--- src/rtl/pio_fabric_pkg.sv ---
// Shared types and helpers for the host-to-PIO fabric and its address decoder.
package pio_fabric_pkg;

  // Transaction FSM: one request outstanding at a time.
  typedef enum logic [1:0] {
    ST_IDLE  = 2'd0,
    ST_ISSUE = 2'd1,
    ST_RESP  = 2'd2
  } state_t;

  // Response error flag values and the error counter ceiling.
  localparam logic        ERR_OK      = 1'b0;
  localparam logic        ERR_SET     = 1'b1;
  localparam logic [15:0] ERR_CNT_MAX = 16'hFFFF;

  // Width of a slave index; a single slave still needs one bit.
  function automatic int idx_w(input int n);
    return (n <= 1) ? 1 : $clog2(n);
  endfunction

endpackage

--- src/rtl/pio_fabric_if.sv ---
// Host request/response and PIO fan-out bus of the fabric.
// The slave modport is the fabric's view; master is the view of whatever
// sits around it (host plus the PIO channels).
interface pio_fabric_if #(
  parameter int          AW         = 32,
  parameter int          DW         = 32,
  parameter int          NUM_SLAVES = 4,
  parameter int unsigned SLAVE_SIZE = 32'h0100_0000
);
  localparam int SAW = $clog2(SLAVE_SIZE);

  logic                     h_req_valid;
  logic                     h_req_ready;
  logic                     h_req_write;
  logic [AW-1:0]            h_req_addr;
  logic [DW-1:0]            h_req_wdata;
  logic                     h_rsp_valid;
  logic                     h_rsp_ready;
  logic [DW-1:0]            h_rsp_rdata;
  logic                     h_rsp_err;
  logic [NUM_SLAVES-1:0]    s_req_valid;
  logic                     s_req_write;
  logic [SAW-1:0]           s_req_addr;
  logic [DW-1:0]            s_req_wdata;
  logic [NUM_SLAVES-1:0]    s_ack;
  logic [NUM_SLAVES*DW-1:0] s_rdata;

  modport slave (
    input  h_req_valid, h_req_write, h_req_addr, h_req_wdata, h_rsp_ready,
           s_ack, s_rdata,
    output h_req_ready, h_rsp_valid, h_rsp_rdata, h_rsp_err,
           s_req_valid, s_req_write, s_req_addr, s_req_wdata
  );

  modport master (
    output h_req_valid, h_req_write, h_req_addr, h_req_wdata, h_rsp_ready,
           s_ack, s_rdata,
    input  h_req_ready, h_rsp_valid, h_rsp_rdata, h_rsp_err,
           s_req_valid, s_req_write, s_req_addr, s_req_wdata
  );

endinterface

--- src/rtl/pio_addr_decode.sv ---
// Combinational window decoder: maps a byte address onto one of NUM_SLAVES
// equal power-of-two windows starting at HOST_BASE.
module pio_addr_decode
  import pio_fabric_pkg::*;
#(
  parameter int            AW         = 32,
  parameter logic [AW-1:0] HOST_BASE  = '0,
  parameter int            SAW        = 24,
  parameter int            NUM_SLAVES = 4,
  parameter int            IW         = idx_w(NUM_SLAVES)
) (
  input  logic [AW-1:0] i_addr,
  output logic          o_hit,
  output logic [IW-1:0] o_idx
);

  // Window number is (addr - base) >> SAW. Only the bits above SAW are
  // subtracted, with the borrow from the low part folded in; the extra top
  // bit is the sign of the full subtraction, so addresses below the base
  // and near the top of the space never wrap into a valid window.
  localparam int WW = AW - SAW + 1;

  logic          w_borrow;
  logic [WW-1:0] w_win;

  assign w_borrow = (i_addr[SAW-1:0] < HOST_BASE[SAW-1:0]);
  assign w_win    = {1'b0, i_addr[AW-1:SAW]} - {1'b0, HOST_BASE[AW-1:SAW]}
                  - {{(WW-1){1'b0}}, w_borrow};
  assign o_hit    = ~w_win[WW-1] && ({1'b0, w_win[WW-2:0]} < WW'(NUM_SLAVES));
  assign o_idx    = w_win[IW-1:0];

endmodule

--- src/rtl/pio_fabric.sv ---
// Host-to-PIO bridge: decodes each host request to a slave window, runs a
// req/ack handshake with a timeout, and returns data plus an error flag.
module pio_fabric
  import pio_fabric_pkg::*;
#(
  parameter int            AW         = 32,
  parameter int            DW         = 32,
  parameter logic [AW-1:0] HOST_BASE  = '0,
  parameter int unsigned   SLAVE_SIZE = 32'h0100_0000,
  parameter int            NUM_SLAVES = 4,
  parameter int            TIMEOUT    = 255
) (
  input  logic        clk,
  input  logic        reset,
  pio_fabric_if.slave bus,
  output logic [15:0] err_count
);

  localparam int          SAW = $clog2(SLAVE_SIZE);
  localparam int          IW  = idx_w(NUM_SLAVES);
  localparam logic [15:0] TMO = 16'(TIMEOUT);

  logic                  w_hit;
  logic [IW-1:0]         w_idx;
  logic [NUM_SLAVES-1:0] w_onehot;
  logic                  w_ack;
  logic [DW-1:0]         w_sel_rdata;
  logic [15:0]           w_cnt_nxt;

  state_t                r_state;
  logic                  r_req_ready;
  logic [NUM_SLAVES-1:0] r_req_valid;
  logic                  r_req_write;
  logic [SAW-1:0]        r_req_addr;
  logic [DW-1:0]         r_req_wdata;
  logic                  r_rsp_valid;
  logic [DW-1:0]         r_rsp_rdata;
  logic                  r_rsp_err;
  logic [15:0]           r_cnt;
  logic [15:0]           r_err_count;

  pio_addr_decode #(
    .AW         (AW),
    .HOST_BASE  (HOST_BASE),
    .SAW        (SAW),
    .NUM_SLAVES (NUM_SLAVES),
    .IW         (IW)
  ) u_decode (
    .i_addr (bus.h_req_addr),
    .o_hit  (w_hit),
    .o_idx  (w_idx)
  );

  // One-hot slave select for a new request, and read data of the slave
  // currently being driven (the held one-hot valid doubles as the mux select).
  always_comb begin
    w_onehot    = '0;
    w_sel_rdata = '0;
    for (int i = 0; i < NUM_SLAVES; i++) begin
      if (w_idx == IW'(i))  w_onehot[i] = 1'b1;
      if (r_req_valid[i])   w_sel_rdata = bus.s_rdata[i*DW +: DW];
    end
  end

  // Only the selected slave's ack counts; others are masked off here.
  assign w_ack     = |(bus.s_ack & r_req_valid);
  assign w_cnt_nxt = r_cnt + 16'd1;

  // Transaction FSM with timeout counter, response registers and error counter.
  always_ff @(posedge clk or negedge reset) begin
    if (!reset) begin
      r_state     <= ST_IDLE;
      r_req_ready <= 1'b0;
      r_req_valid <= '0;
      r_req_write <= 1'b0;
      r_req_addr  <= '0;
      r_req_wdata <= '0;
      r_rsp_valid <= 1'b0;
      r_rsp_rdata <= '0;
      r_rsp_err   <= ERR_OK;
      r_cnt       <= '0;
      r_err_count <= '0;
    end else begin
      case (r_state)
        ST_IDLE: begin
          r_req_ready <= 1'b1;
          if (r_req_ready && bus.h_req_valid) begin
            r_req_ready <= 1'b0;
            r_cnt       <= '0;
            if (w_hit) begin
              r_state     <= ST_ISSUE;
              r_req_valid <= w_onehot;
              r_req_write <= bus.h_req_write;
              r_req_addr  <= bus.h_req_addr[SAW-1:0];
              r_req_wdata <= bus.h_req_wdata;
            end else begin
              // Unmapped: answer straight away, no slave sees the request.
              r_state     <= ST_RESP;
              r_rsp_valid <= 1'b1;
              r_rsp_err   <= ERR_SET;
              r_rsp_rdata <= '0;
            end
          end
        end
        ST_ISSUE: begin
          // Ack wins over a timeout landing in the same cycle.
          if (w_ack) begin
            r_state     <= ST_RESP;
            r_req_valid <= '0;
            r_rsp_valid <= 1'b1;
            r_rsp_err   <= ERR_OK;
            r_rsp_rdata <= r_req_write ? '0 : w_sel_rdata;
            r_cnt       <= '0;
          end else if (w_cnt_nxt >= TMO) begin
            r_state     <= ST_RESP;
            r_req_valid <= '0;
            r_rsp_valid <= 1'b1;
            r_rsp_err   <= ERR_SET;
            r_rsp_rdata <= '0;
            r_cnt       <= '0;
          end else begin
            r_cnt <= w_cnt_nxt;
          end
        end
        ST_RESP: begin
          if (bus.h_rsp_ready) begin
            r_state     <= ST_IDLE;
            r_req_ready <= 1'b1;
            r_rsp_valid <= 1'b0;
            r_rsp_err   <= ERR_OK;
            r_rsp_rdata <= '0;
            if (r_rsp_err && (r_err_count != ERR_CNT_MAX))
              r_err_count <= r_err_count + 16'd1;
          end
        end
        default: r_state <= ST_IDLE;
      endcase
    end
  end

  assign bus.h_req_ready = r_req_ready;
  assign bus.h_rsp_valid = r_rsp_valid;
  assign bus.h_rsp_rdata = r_rsp_rdata;
  assign bus.h_rsp_err   = r_rsp_err;
  assign bus.s_req_valid = r_req_valid;
  assign bus.s_req_write = r_req_write;
  assign bus.s_req_addr  = r_req_addr;
  assign bus.s_req_wdata = r_req_wdata;
  assign err_count       = r_err_count;

endmodule
--- src/flat_wrapper.sv ---
// flat-port wrapper written by rule: the top's interface ports become plain ports
module pio_fabric_flat import pio_fabric_pkg::*;
#(
  parameter int            AW         = 32,
  parameter int            DW         = 32,
  parameter logic [AW-1:0] HOST_BASE  = '0,
  parameter int unsigned   SLAVE_SIZE = 32'h0100_0000,
  parameter int            NUM_SLAVES = 4,
  parameter int            TIMEOUT    = 255
)
  (clk, reset, err_count, bus_h_req_valid, bus_h_req_write, bus_h_req_addr, bus_h_req_wdata, bus_h_rsp_ready, bus_s_ack, bus_s_rdata, bus_h_req_ready, bus_h_rsp_valid, bus_h_rsp_rdata, bus_h_rsp_err, bus_s_req_valid, bus_s_req_write, bus_s_req_addr, bus_s_req_wdata);
  pio_fabric_if #(.AW(AW), .DW(DW), .NUM_SLAVES(NUM_SLAVES), .SLAVE_SIZE(SLAVE_SIZE)) bus_i ();
  input  logic clk;
  input  logic reset;
  output logic [15:0] err_count;
  input wire logic [$bits(bus_i.h_req_valid)-1:0] bus_h_req_valid;
  input wire logic [$bits(bus_i.h_req_write)-1:0] bus_h_req_write;
  input wire logic [$bits(bus_i.h_req_addr)-1:0] bus_h_req_addr;
  input wire logic [$bits(bus_i.h_req_wdata)-1:0] bus_h_req_wdata;
  input wire logic [$bits(bus_i.h_rsp_ready)-1:0] bus_h_rsp_ready;
  input wire logic [$bits(bus_i.s_ack)-1:0] bus_s_ack;
  input wire logic [$bits(bus_i.s_rdata)-1:0] bus_s_rdata;
  output wire logic [$bits(bus_i.h_req_ready)-1:0] bus_h_req_ready;
  output wire logic [$bits(bus_i.h_rsp_valid)-1:0] bus_h_rsp_valid;
  output wire logic [$bits(bus_i.h_rsp_rdata)-1:0] bus_h_rsp_rdata;
  output wire logic [$bits(bus_i.h_rsp_err)-1:0] bus_h_rsp_err;
  output wire logic [$bits(bus_i.s_req_valid)-1:0] bus_s_req_valid;
  output wire logic [$bits(bus_i.s_req_write)-1:0] bus_s_req_write;
  output wire logic [$bits(bus_i.s_req_addr)-1:0] bus_s_req_addr;
  output wire logic [$bits(bus_i.s_req_wdata)-1:0] bus_s_req_wdata;
  assign bus_i.h_req_valid = bus_h_req_valid;
  assign bus_i.h_req_write = bus_h_req_write;
  assign bus_i.h_req_addr = bus_h_req_addr;
  assign bus_i.h_req_wdata = bus_h_req_wdata;
  assign bus_i.h_rsp_ready = bus_h_rsp_ready;
  assign bus_i.s_ack = bus_s_ack;
  assign bus_i.s_rdata = bus_s_rdata;
  assign bus_h_req_ready = bus_i.h_req_ready;
  assign bus_h_rsp_valid = bus_i.h_rsp_valid;
  assign bus_h_rsp_rdata = bus_i.h_rsp_rdata;
  assign bus_h_rsp_err = bus_i.h_rsp_err;
  assign bus_s_req_valid = bus_i.s_req_valid;
  assign bus_s_req_write = bus_i.s_req_write;
  assign bus_s_req_addr = bus_i.s_req_addr;
  assign bus_s_req_wdata = bus_i.s_req_wdata;
  pio_fabric #(.AW(AW), .DW(DW), .HOST_BASE(HOST_BASE), .SLAVE_SIZE(SLAVE_SIZE), .NUM_SLAVES(NUM_SLAVES), .TIMEOUT(TIMEOUT)) u_core (.clk(clk), .reset(reset), .bus(bus_i), .err_count(err_count));
endmodule
--- config.mk ---
export PLATFORM = ihp-sg13g2
export DESIGN_NAME = pio_fabric_flat
export DESIGN_NICKNAME = d
export VERILOG_FILES = /design/src/rtl/pio_fabric_pkg.sv /design/src/rtl/pio_fabric_if.sv /design/src/rtl/pio_addr_decode.sv /design/src/rtl/pio_fabric.sv /design/src/flat_wrapper.sv
export SDC_FILE = /design/constraint.sdc
export NUM_CORES = 1
export LEC_CHECK = 0
export BUFFER_PORTS_ARGS = -buffer_cell sg13g2_buf_4
export CAP_MARGIN = 20
export CORE_ASPECT_RATIO = 0.6
export CORE_MARGIN = 30
export CORE_UTILIZATION = 32
export CTS_CLUSTER_DIAMETER = 30
export DETAILED_ROUTE_END_ITERATION = 16
export PLACE_DENSITY = 0.69
export SLEW_MARGIN = 5
export SYNTH_ARGS = -nofsm -noshare
export SYNTH_HDL_FRONTEND = slang
export SYNTH_HIERARCHICAL = 1
export SYNTH_SLANG_ARGS = --single-unit
export TNS_END_PERCENT = 100
--- constraint.sdc ---
create_clock -name clk -period 2.3 [get_ports clk]
set_input_delay 0.23 -clock clk [delete_from_list [all_inputs] [get_ports clk]]
set_output_delay 0.23 -clock clk [all_outputs]
set_load 0.02 [all_outputs]
# Word level (Yosys, flattened, before mapping)
# Cells that the tools add are included.
[op_classes]
n_addsub = 2
magnitude_cmp = 2
eq_ne = 11
muxes = 41
bitwise = 1
reduce_logical = 15
[op_table]
columns = ["op", "count"]
rows = [
  ["2-to-1 mux 32 bit", 10],
  ["one-hot mux 32 bit (3 select lines)", 1],
  ["2-to-1 mux 16 bit", 3],
  ["adder 16 x 1 -> 16 bit (second input constant)", 2],
  ["one-hot mux 16 bit (2 select lines)", 1],
  ["greater-or-equal comparator 16 x 8 -> 1 bit (second input constant)", 1],
  ["2-to-1 mux 4 bit", 4],
  ["inequality test 16 bit (second input constant)", 1],
  ["2-to-1 mux 1 bit", 12],
  ["2-to-1 mux 2 bit", 5],
  ["AND reduction 3 bit", 3],
  ["< comparator 8 x 3 -> 1 bit (second input constant)", 1],
  ["one-hot mux 4 bit (2 select lines)", 1],
  ["equality test 2 bit (second input constant)", 3],
  ["inequality test 2 bit (second input constant)", 3],
  ["one-hot mux 1 bit (3 select lines)", 2],
  ["one-hot mux 2 bit (3 select lines)", 1],
  ["AND reduction 5 bit", 1],
  ["AND 4 bit", 1],
  ["equality test 2 x 1 -> 1 bit (second input constant)", 2],
  ["zero test 2 bit", 2],
  ["AND reduction 2 bit", 2],
  ["AND reduction 4 bit", 1],
  ["nonzero test 2 bit", 2],
  ["other kinds (6)", 7],
]
[word_totals]
ff_bits = 130
in_bits = 201
output_inout_bits = 112

# Logic depth before layout (Yosys ltp)
# Gate-level depths: netlist (run 1).
[logic_depth]
ltp_word = 7
ltp_mapped = 8
depth_no_buf = 6

# Cells and area by module
# The synthesis (run 1) kept the hierarchy.
[modules_own_cells]
columns = ["mod", "n_inst", "cells_each", "area_each_um2", "seq_area_each_um2"]
rows = [
  ["pio_fabric", 1, 552, 10822.7, 5976.6],
  ["pio_addr_decode", 1, 4, 45.4, 0.0],
]

# Worst setup path before layout (run 1)
# No wires, ideal clock.
[synth_path]
path_type = "input-to-reg"
start = "input bus_h_req_addr[31]"
end = "register u_core.r_rsp_rdata[10], in the netlist u_core/bus.h_rsp_rdata[10]"
setup_time_ps = 117
t_arrival_ps = 1085
required_time_ps = 2183
slack_ps = 1098
path_stages = 8
n_path_buf = 2
cell_sequence = "or4_1 nor3_2 nand3b_1 a22oi_1 o21ai_1 buf_2 buf_2 a21o_1"
[synth_between]
elab_chain_cells = 3
[synth_rtl]
columns = ["item", "line_no", "rtl"]
rows = [
  ["start: declaration", "flat_wrapper.sv:18", "input wire logic [$bits(bus_i.h_req_addr)-1:0] bus_h_req_addr;"],
  ["< comparator 8 x 3 -> 1 bit", "pio_addr_decode.sv:29", "assign o_hit = ~w_win[WW-1] && ({1'b0, w_win[WW-2:0]} < WW'(NUM_SLAVES));"],
  ["via u_core.w_hit", "pio_fabric.sv:23", "logic w_hit;"],
  ["inequality test 2 bit (no line)", "--", ""],
  ["AND reduction 5 bit (no line)", "--", ""],
  ["end signal: assignment", "pio_fabric.sv:112", "r_rsp_rdata <= r_req_write ? '0 : w_sel_rdata;"],
  ["end: declaration", "pio_fabric.sv:37", "logic [DW-1:0] r_rsp_rdata;"],
]
# The timed path passes the listed nets, and every way through them passes these cells.
# A chain may end at the register's enable or synchronous reset.

# Worst setup path in the final report (run 1)
[layout_path]
start = "register u_core.r_req_valid[1], in the netlist u_core/bus.s_req_valid[1]"
end = "register u_core.r_rsp_rdata[9], in the netlist u_core/bus.h_rsp_rdata[9]"
[layout_between]
elab_chain_cells = 6
[layout_rtl]
columns = ["item", "line_no", "rtl"]
rows = [
  ["start: declaration", "pio_fabric.sv:32", "logic [NUM_SLAVES-1:0] r_req_valid;"],
  ["start signal: assignment", "pio_fabric.sv:92", "r_req_valid <= w_onehot;"],
  ["2-to-1 mux 32 bit (3 in a row)", "pio_fabric.sv:61", "if (r_req_valid[i]) w_sel_rdata = bus.s_rdata[i*DW +: DW];"],
  ["2-to-1 mux 32 bit", "pio_fabric.sv:112", ""],
  ["2-to-1 mux 32 bit", "pio_fabric.sv:107", "if (w_ack) begin"],
  ["one-hot mux 32 bit (3 select lines)", "pio_fabric.sv:84", "case (r_state)"],
]
# Several ways; a longest one is shown, not always the timed one.

==> results.toml, run 1 <==
[global_routing]
grt_usage = 0.0784
grt_pass1_vias = 6374
use_metal2 = 0.160
gr-usage-metal4 = 0
grt_max_degree = 17
grt-ovfl-total = 0
antenna_found_initial = 0
grt_pass1_wl_mm = 52.0
grt_use_metal3 = 0.153
top_usage_layer = "Metal2"

[logic_synthesis]
yosysMostFrequentCell = "dfrbpq_1"
synth_common_cells = "122 x dfrbpq_1, 61 x mux2_1, 51 x o21ai_1, 40 x a21o_1, 40 x nand2b_1"
yosys.area.top_type = "dfrbpq_1"
synth_area_leaders = "dfrbpq_1 55%, mux2_1 10%, a21o_1 4.7%"
yosysWarningCount = 5
postSynthCellCount = 556
ys_ff_latch = 122
ys.flop_type = "dfrbpq_1"
synth_fp_nets = 757
syn_area_mm2 = 0.0109
synth_top_area_share = 0.550
avgSynthCellArea_um2 = 19.5
synthDistinctLibCells = 33
yosysSeqAreaShare = 0.550

[routing]
metal3_length_mm = 19.7
drc_errors = 0
vias_per_cell = 5.93
vias = 5648
routed_wl_mm = 37.0
drt_pass1_iterations = 4
wl_metal4_um = 270
metal2_length_mm = 17.1
drtIter0Drc = 265
wire_per_inst_um = 38.8
drtAntennaViolNets = 0

[clock_tree]
cts_hold_buf = 0
cts_root_buf = "buf_8"
clk_latency_ns = 0.36
clock_sinks = 122
clockBufferDepth = 3
ctsResizeCount = 0
htreeDepth = 5
numCtsBuffers = 49
clk_pin_slew_worst_paths_ns = 0.03
postCtsSetupBuffers = 0
cts_tree = "built"

[final_layout]
multiInputGateArea_mm2 = 0.00436
fill_cells = 1815
antenna-diode-count = 0
nNetsFinal = 1150
seq_area_mm2 = 0.00598
drive_gt1_frac = 0.396
final_area_mm2 = 0.0171
areaGrowthSynthToFinish_pct = 57.4

[pwr]
ir_drop_uv = 6170
p_int_mw = 5.79
leakagePower_nw = 1170
switching_power_mw = 1.48
p_sw_frac = 0.204
p_total_mw = 7.27
power_frac_comb = 0.143
power_density_mw_per_mm2 = 425
p_seq_frac = 0.456
power_frac_clock = 0.401

[setup_path]
cp_data_required_time_ns = 2.54
crit_fanout = 8
critPathKind = "flip-flop to flip-flop"
cp-end-kind = "flip-flop"
arrival_ns = 1.97
startpoint_type = "flip-flop"

[sta]
max_freq_mhz = 578
worst_pin_slew_ns = 0.423
drv_slew = 0
finalHoldViolCount = 0
fin_crit_sh = 0.753
fin_worst_skew_ns = 0.00756
fanout_violations = 1
setup_tns_ns = 0
setup_viol_count_final = 0
period_needed_ns = 1.73
rsz0062_at_grt = "false"
slew_headroom = 0.831

[floorplan]
initial_core_util = 0.327
die_area_mm2 = 0.0604
num_rows = 37
taps = 0
coreArea_mm2 = 0.0332
fp.dieW_um = 298
die_h_um = 203
ios = 313

[min_path]
hold_path.class = "input pin to flip-flop"

[status]
status = "complete, but fails checks"
violations = "fanout limit"

[place]
dp_hpwl_mm = 31.2
io_buffers = 312
placed_cell_area_mm2 = 0.0156
gp_congestion = 0.644

[run]
max-cap-violations = 0
sequential cells by signal, indices dropped and copies added, names as in the netlist:
signal,flops
u_core/bus.h_rsp_err,1
u_core/r_state,2
u_core/bus.s_req_valid,4
u_core/bus.s_req_write,1
u_core/r_cnt,8
u_core/bus.h_rsp_valid,1
u_core/bus.h_rsp_rdata,32
u_core/bus.s_req_wdata,32
u_core/bus.h_req_ready,1
u_core/bus.s_req_addr,24
u_core/err_count,16
power by group through the flow:
stage | Clock (mW) | Sequential (mW) | Combinational [mW]
2_1_floorplan | 0 | 3.41 | 0.343
3_3_place_gp | 0 | 3.34 | 1.05
3_5_place_dp | 0 | 3.33 | 1.06
4_1_cts | 2.96 | 3.32 | 1.06
5_1_grt | 3.07 | 3.34 | 1.13
6_report | 2.92 | 3.31 | 1.04
layout by cell type (no fill, tap or decap), types with 2 or more instances in the layout:
cell	Yosys	routed
nand2_2	2	2
buf_16	1	16
dfrbpq_1	122	122
mux2_1	61	61
buf_2	16	6
and2_1	4	4
or2_1	4	4
xnor2_1	4	4
inv_1	14	20
a221oi_1	33	33
and3_1	3	3
or4_1	2	2
nand4_1	8	8
or3_1	2	2
nor3_1	9	9
nand2_1	16	16
a21oi_1	15	15
a21o_1	40	40
nor4_1	39	39
a22oi_1	5	5
buf_8	0	33
nor2b_1	4	4
o21ai_1	51	51
nor2_1	10	10
buf_1	32	71
buf_4	2	316
nand2b_1	40	40
nand3_1	11	11
logic make-up (layout without fill, tap and decap cells):
| family | after synthesis | in the layout | share of synthesized area |
|---|---|---|---|
| AOI/OAI and AO/OA | 144 | 144 | 0.151 |
| xor gates and xnor gates | 4 | 4 | 0.00534 |
| buffers and inverters | 65 | 462 | 0.0486 |
| DFF | 122 | 122 | 0.550 |
| muxes | 61 | 61 | 0.102 |
| and+or+nand+nor | 160 | 160 | 0.143 |
final cells by class:
type                       count  area share
inverter                      14     0.00445
sequential                   122       0.349
multi-input combinational    369       0.255
timing repair buffer         393       0.301
clock buffer                  49      0.0879
clock inverter                 6     0.00191
worst paths after layout:
kind / start / endpoint / slack, ns / cells after the start
min: bus_h_req_wdata[14] / u_core/bus.s_req_wdata[14]$_DFFE_PN0P_ / 0.06 / 2
max: u_core/bus.s_req_valid[1]$_DFFE_PN0P_ / u_core/bus.h_rsp_rdata[9]$_DFFE_PN0P_ / 0.57 / 7
min reg2reg: u_core/bus.h_rsp_rdata[20]$_DFFE_PN0P_ / u_core/bus.h_rsp_rdata[20]$_DFFE_PN0P_ / 0.31 / 1
min in group asynchronous: reset / u_core/bus.h_rsp_valid$_DFFE_PN0P_ / 0.23 / 2
max reg2reg: u_core/bus.s_req_valid[1]$_DFFE_PN0P_ / u_core/bus.h_rsp_rdata[9]$_DFFE_PN0P_ / 0.57 / 7
max in group asynchronous: reset / u_core/bus.s_req_wdata[20]$_DFFE_PN0P_ / 1.54 / 4
metal layers:
metal | share of wire | up-vias
Metal1 | - | 2935
Metal2 | 0.46 | 2644
Metal3 | 0.53 | 67
Metal4 | 0.0073 | 2
Metal5 | 0.00065 | -
worst max-delay path: stages (launching register included):
cell and delay, ns:
dfrbpq_1 0.17, buf_1 0.19, nor2b_1 0.35, buf_1 0.25, buf_1 0.22, a221oi_1 0.11
nor4_1 0.19, a21o_1 0.12
through the flow:
step,instances,utilization,worst slack [ns],hold slack [ns]
final,953,0.515,0.569,0.0586
after CTS,953,0.515,0.580,0.0337
after global routing,953,0.515,0.414,0.0286
after global placement,898,0.469,0.575,0.301
after floorplan,556,-,1.10,0.302
after detailed placement,898,0.469,0.517,0.305
Note: power is estimated with default switching activity, not from simulation.
==> inputs of run 2 (changes only) <==
clock period = 1.7 ns   (was 2.3 ns; I/O delays follow)
==> results.toml, run 2 (synthesized netlist as in run 1, its figures left out) <==
[sta]
fanout_violations = 1
fin_crit_sh = 0.887
setup_viol_count_final = 0
period_needed_ns = 1.51
finalHoldViolCount = 0
fin_worst_skew_ns = 0.00908
timing.hold.ws_ns = 0.0237
drv_slew = 0
max_freq_mhz = 663
slew_headroom = 0.856
final.setup.worst_slack_ns = 0.192
rsz0062_at_grt = "false"
worst_pin_slew_ns = 0.362
setup_tns_ns = 0

[global_routing]
grt_pass1_wl_mm = 54.1
grt_max_degree = 17
grt-ovfl-total = 0
grt_pass1_vias = 6717
grt_usage = 0.0815
antenna_found_initial = 0

[routing]
routed_wl_mm = 38.4
vias = 6018
drt_pass1_iterations = 4
vias_per_cell = 5.89
drc_errors = 0
drtIter0Drc = 274
wire_per_inst_um = 37.7
drtAntennaViolNets = 0

[status]
violations = "fanout limit"
status = "complete, but fails checks"

[floorplan]
fp.dieW_um = 298
num_rows = 37
taps = 0
die_area_mm2 = 0.0604
ios = 313
initial_core_util = 0.327
die_h_um = 203
coreArea_mm2 = 0.0332

[setup_path]
crit_path_max_incr_delay_ns = 0.29
r2r_slack_ns = 0.19
arrival_ns = 1.75
cp_slowest_cell = "dfrbpq_1"
cp-end-kind = "flip-flop"
setup.worst_path.start = "u_core/bus.s_req_valid[1]$_DFFE_PN0P_"
startpoint_type = "flip-flop"
cp_data_required_time_ns = 1.95
timing.rr.start = "u_core/bus.s_req_valid[1]$_DFFE_PN0P_"
critPathKind = "flip-flop to flip-flop"
path_cells = "a22oi_1 > a21o_1 > buf_1 > buf_1 > nor4_1 > a21o_1"
crit_fanout = 8

[final_layout]
final_common_cell = "buf_4"
areaGrowthSynthToFinish_pct = 67.1
fill_cells = 1735
drive_gt1_frac = 0.373
final_cell_mix = "316 x buf_4, 122 x dfrbpq_1, 78 x buf_1, 61 x mux2_1, 57 x dlygate4sd3_1"
multiInputGateArea_mm2 = 0.00436
antenna-diode-count = 0
final_area_mm2 = 0.0182
nNetsFinal = 1218
seq_area_mm2 = 0.00598

[clock_tree]
clk_latency_ns = 0.37
clockBufferDepth = 3
clk_pin_slew_worst_paths_ns = 0.02
numCtsBuffers = 49
cts_tree = "built"
htreeDepth = 5
postCtsSetupBuffers = 0
clock_sinks = 122
cts_root_buf = "buf_8"
ctsResizeCount = 0
cts_hold_buf = 57

[pwr]
ir_drop_uv = 8680
leakagePower_nw = 1130
p_int_mw = 7.92
p_seq_frac = 0.452
power_frac_clock = 0.395
switching_power_mw = 2.00
power_frac_comb = 0.153
power_density_mw_per_mm2 = 547
p_sw_frac = 0.202
p_total_mw = 9.93

[place]
pre_cts_ws_ns = 0.117
io_buffers = 312
placed_cell_area_mm2 = 0.0157
gp_congestion = 0.644
dp_hpwl_mm = 31.4

[min_path]
hold_path.class = "input pin to flip-flop"
hp-start = "bus_h_req_addr[24]"

[run]
max-cap-violations = 0
run 2: changes by cell type in the layout (fill, tap and decap cells not counted):
cell and delta:
buf_1 +7, buf_2 +2, buf_8 +2, dlygate4sd3_1 +57
run 2: path summary, 6_finish.rpt:
check                                                    endpoint  cells after the start
max                        u_core/bus.h_rsp_rdata[25]$_DFFE_PN0P_                      6
min                         u_core/bus.s_req_valid[0]$_DFFE_PN0P_                      3
max reg2reg                u_core/bus.h_rsp_rdata[25]$_DFFE_PN0P_                      6
min reg2reg                      u_core/err_count[10]$_DFFE_PN0P_                      1
max in group asynchronous  u_core/bus.s_req_wdata[17]$_DFFE_PN0P_                      3
min in group asynchronous    u_core/bus.s_req_addr[7]$_DFFE_PN0P_                      1
run 2: per-layer routing:
metal	vias to the layer above	GRT usage	routed length (um)
Metal1	3082	-	-
Metal2	2824	0.170	17900
Metal3	104	0.156	20000
Metal4	8	0.000210	526
Metal5	-	0	54
run 2: cell type report:
cell class / instances / area share
clock inverter: 6 / 0.00180
clock buffer: 49 / 0.0828
multi-input combinational: 369 / 0.240
inverter: 14 / 0.00420
timing repair buffer: 461 / 0.342
sequential: 122 / 0.329
run 2: stage by stage:
step	instances	utilization
after floorplan	556	-
after CTS	1021	0.546
after detailed placement	909	0.472
after global placement	909	0.472
after global routing	1021	0.546
final	1021	0.546
run 2: critical path, delay by kind of cell (launching register included):
kind	cells	cell delay, ns
AO/OA/AOI/OAI	3	0.50
buffers and inverters	2	0.34
flip-flops	1	0.29
AND/OR/NAND/NOR	1	0.27
run 2: power groups by stage:
stage                     Clock, mW  Sequential (mW)  Combinational (mW)
after floorplan                   0             4.62               0.464
after global placement            0             4.52                1.43
after detailed placement          0             4.52                1.44
after CTS                      3.97             4.49                1.52
after global routing           4.12             4.53                1.64
final                          3.92             4.49                1.51
==> inputs of run 3 (changes only) <==
HOLD_SLACK_MARGIN = 0.15   (was not set)
PLACE_DENSITY = 0.56   (was 0.69)
clock period = 1.6 ns   (was 1.7 ns; I/O delays follow)
==> results.toml, run 3 (synthesized netlist as in run 1, its figures left out) <==
[pwr]
p_total_mw = 10.8
ir_drop_uv = 10500
leakagePower_nw = 1060
power_density_mw_per_mm2 = 536

[floorplan]
fp.dieW_um = 298
ios = 313
die_area_mm2 = 0.0604
die_h_um = 203
taps = 0
initial_core_util = 0.327
coreArea_mm2 = 0.0332
num_rows = 37

[routing]
vias = 6666
drtIter0Drc = 372
drc_errors = 0
routed_wl_mm = 41.3
metal2_length_mm = 20.7
drt_pass1_iterations = 4
vias_per_cell = 5.88
metal3_length_mm = 19.1
drtAntennaViolNets = 0
wire_per_inst_um = 36.4
wl_metal4_mm = 1.49

[setup_path]
startpoint_type = "flip-flop"
cp-end-kind = "flip-flop"
critPathKind = "flip-flop to flip-flop"
arrival_ns = 1.73
crit_fanout = 7
cp_data_required_time_ns = 1.84

[clock_tree]
cts_tree = "built"
clk_latency_ns = 0.36
postCtsSetupBuffers = 0
htreeDepth = 5
cts_root_buf = "buf_8"
numCtsBuffers = 49
clockBufferDepth = 3
clk_pin_slew_worst_paths_ns = 0.03
clock_sinks = 122

[global_routing]
grt_max_degree = 17
grt-ovfl-total = 0
grt_pass1_vias = 7239
use_metal2 = 0.203
top_usage_layer = "Metal2"
grt_use_metal3 = 0.148
grt_usage = 0.0874
gr-usage-metal4 = 0.00406
antenna_found_initial = 0
grt_pass1_wl_mm = 58.7

[final_layout]
post-route-util = 0.604
final_cell_mix = "317 x buf_4, 173 x dlygate4sd3_1, 122 x dfrbpq_1, 70 x buf_1, 61 x mux2_1"
final_common_cell = "buf_4"
instances_no_fill = 1134
drive_gt1_frac = 0.343
areaGrowthSynthToFinish_pct = 84.7
antenna-diode-count = 0
nNetsFinal = 1331
fill_cells = 1593

[place]
dp_cells = 906
gp_congestion = 0.650
dp_hpwl_mm = 32.3
io_buffers = 312

[sta]
setup_tns_ns = 0
setup_viol_count_final = 0
period_needed_ns = 1.49
finalHoldViolCount = 0
max_freq_mhz = 672
slew_headroom = 0.828
fanout_violations = 1
rsz0062_at_grt = "false"
fin_crit_sh = 0.930
timing.hold.ws_ns = 0.162
worst_pin_slew_ns = 0.431
fin_worst_skew_ns = 0.00761
drv_slew = 0

[run]
max-cap-violations = 0

[min_path]
hold_path.class = "input pin to flip-flop"

[status]
violations = "fanout limit"
status = "complete, but fails checks"
## run 3: cell count changes in the layout (fill, tap and decap cells not counted)
cell and delta:
buf_8 +1, buf_4 +1, nor2b_1 -1, dlygate4sd3_1 +116, buf_2 +3, nor4_2 +1, nand2b_2 +1, nand2b_1 -1
buf_1 -8, nor2b_2 +1, nor4_1 -1
## run 3: final cells by class
cell class | count | area [um^2] | area share
inverters | 14 | 76.2 | 0.00380
flip-flops and latches | 122 | 5980 | 0.298
multi-input cells | 369 | 4380 | 0.218
repair buffers | 574 | 8100 | 0.404
clock buffers | 49 | 1500 | 0.0749
clock inverters | 6 | 32.7 | 0.00163
## run 3: critical path, cell delays in order, from the launching register on
cell,delay (ns)
dfrbpq_1,0.20
buf_2,0.15
buf_1,0.16
buf_1,0.18
nand2b_1,0.09
o21ai_1,0.05
dlygate4sd3_1,0.39
nor4_2,0.04
a21o_1,0.11
## run 3: metal layers
metal | vias to the layer above | part of all wire
Metal1 | 3307 | -
Metal2 | 3161 | 0.50
Metal3 | 198 | 0.46
Metal4 | 0 | 0.036
Metal5 | - | 0
## run 3: worst paths after layout
check	slack, ns	end	startpoint	depth (start not counted)
setup / recovery	0.11	u_core/bus.h_rsp_rdata[8]$_DFFE_PN0P_	u_core/bus.s_req_valid[3]$_DFFE_PN0P_	8
hold / removal	0.16	u_core/bus.h_rsp_rdata[15]$_DFFE_PN0P_	bus_s_rdata[47]	4
setup reg to reg	0.11	u_core/bus.h_rsp_rdata[8]$_DFFE_PN0P_	u_core/bus.s_req_valid[3]$_DFFE_PN0P_	8
hold reg to reg	0.31	u_core/bus.h_rsp_rdata[2]$_DFFE_PN0P_	u_core/bus.h_rsp_rdata[2]$_DFFE_PN0P_	1
max in group asynchronous	0.63	u_core/bus.s_req_wdata[22]$_DFFE_PN0P_	reset	4
min in group asynchronous	0.55	u_core/bus.h_rsp_rdata[24]$_DFFE_PN0P_	reset	3
## run 3: timing repair
| item | CTS | global route |
|---|---|---|
| gates resized for setup | 0 | 5 |
| hold buffers | 173 | 0 |
| setup endpoints to repair | 0 | 6 |
| hold endpoints to repair | 101 | 0 |
## run 3: per-stage QoR
| step | instance area, um^2 | setup slack (ns) |
|---|---|---|
| after floorplan | 10900 | 0.412 |
| after global placement | 15700 | 0.0472 |
| after detailed placement | 15700 | -0.0432 |
| after CTS | 20100 | 0.0230 |
| after global routing | 20100 | 0.00924 |
| final | 20100 | 0.112 |
## run 3: power by group
part           total [mW]  internal [mW]  switching, mW
clock                4.18           2.97           1.21
combinational        1.83           1.04          0.786
sequential           4.76           4.58          0.182
total                10.8           8.59           2.18
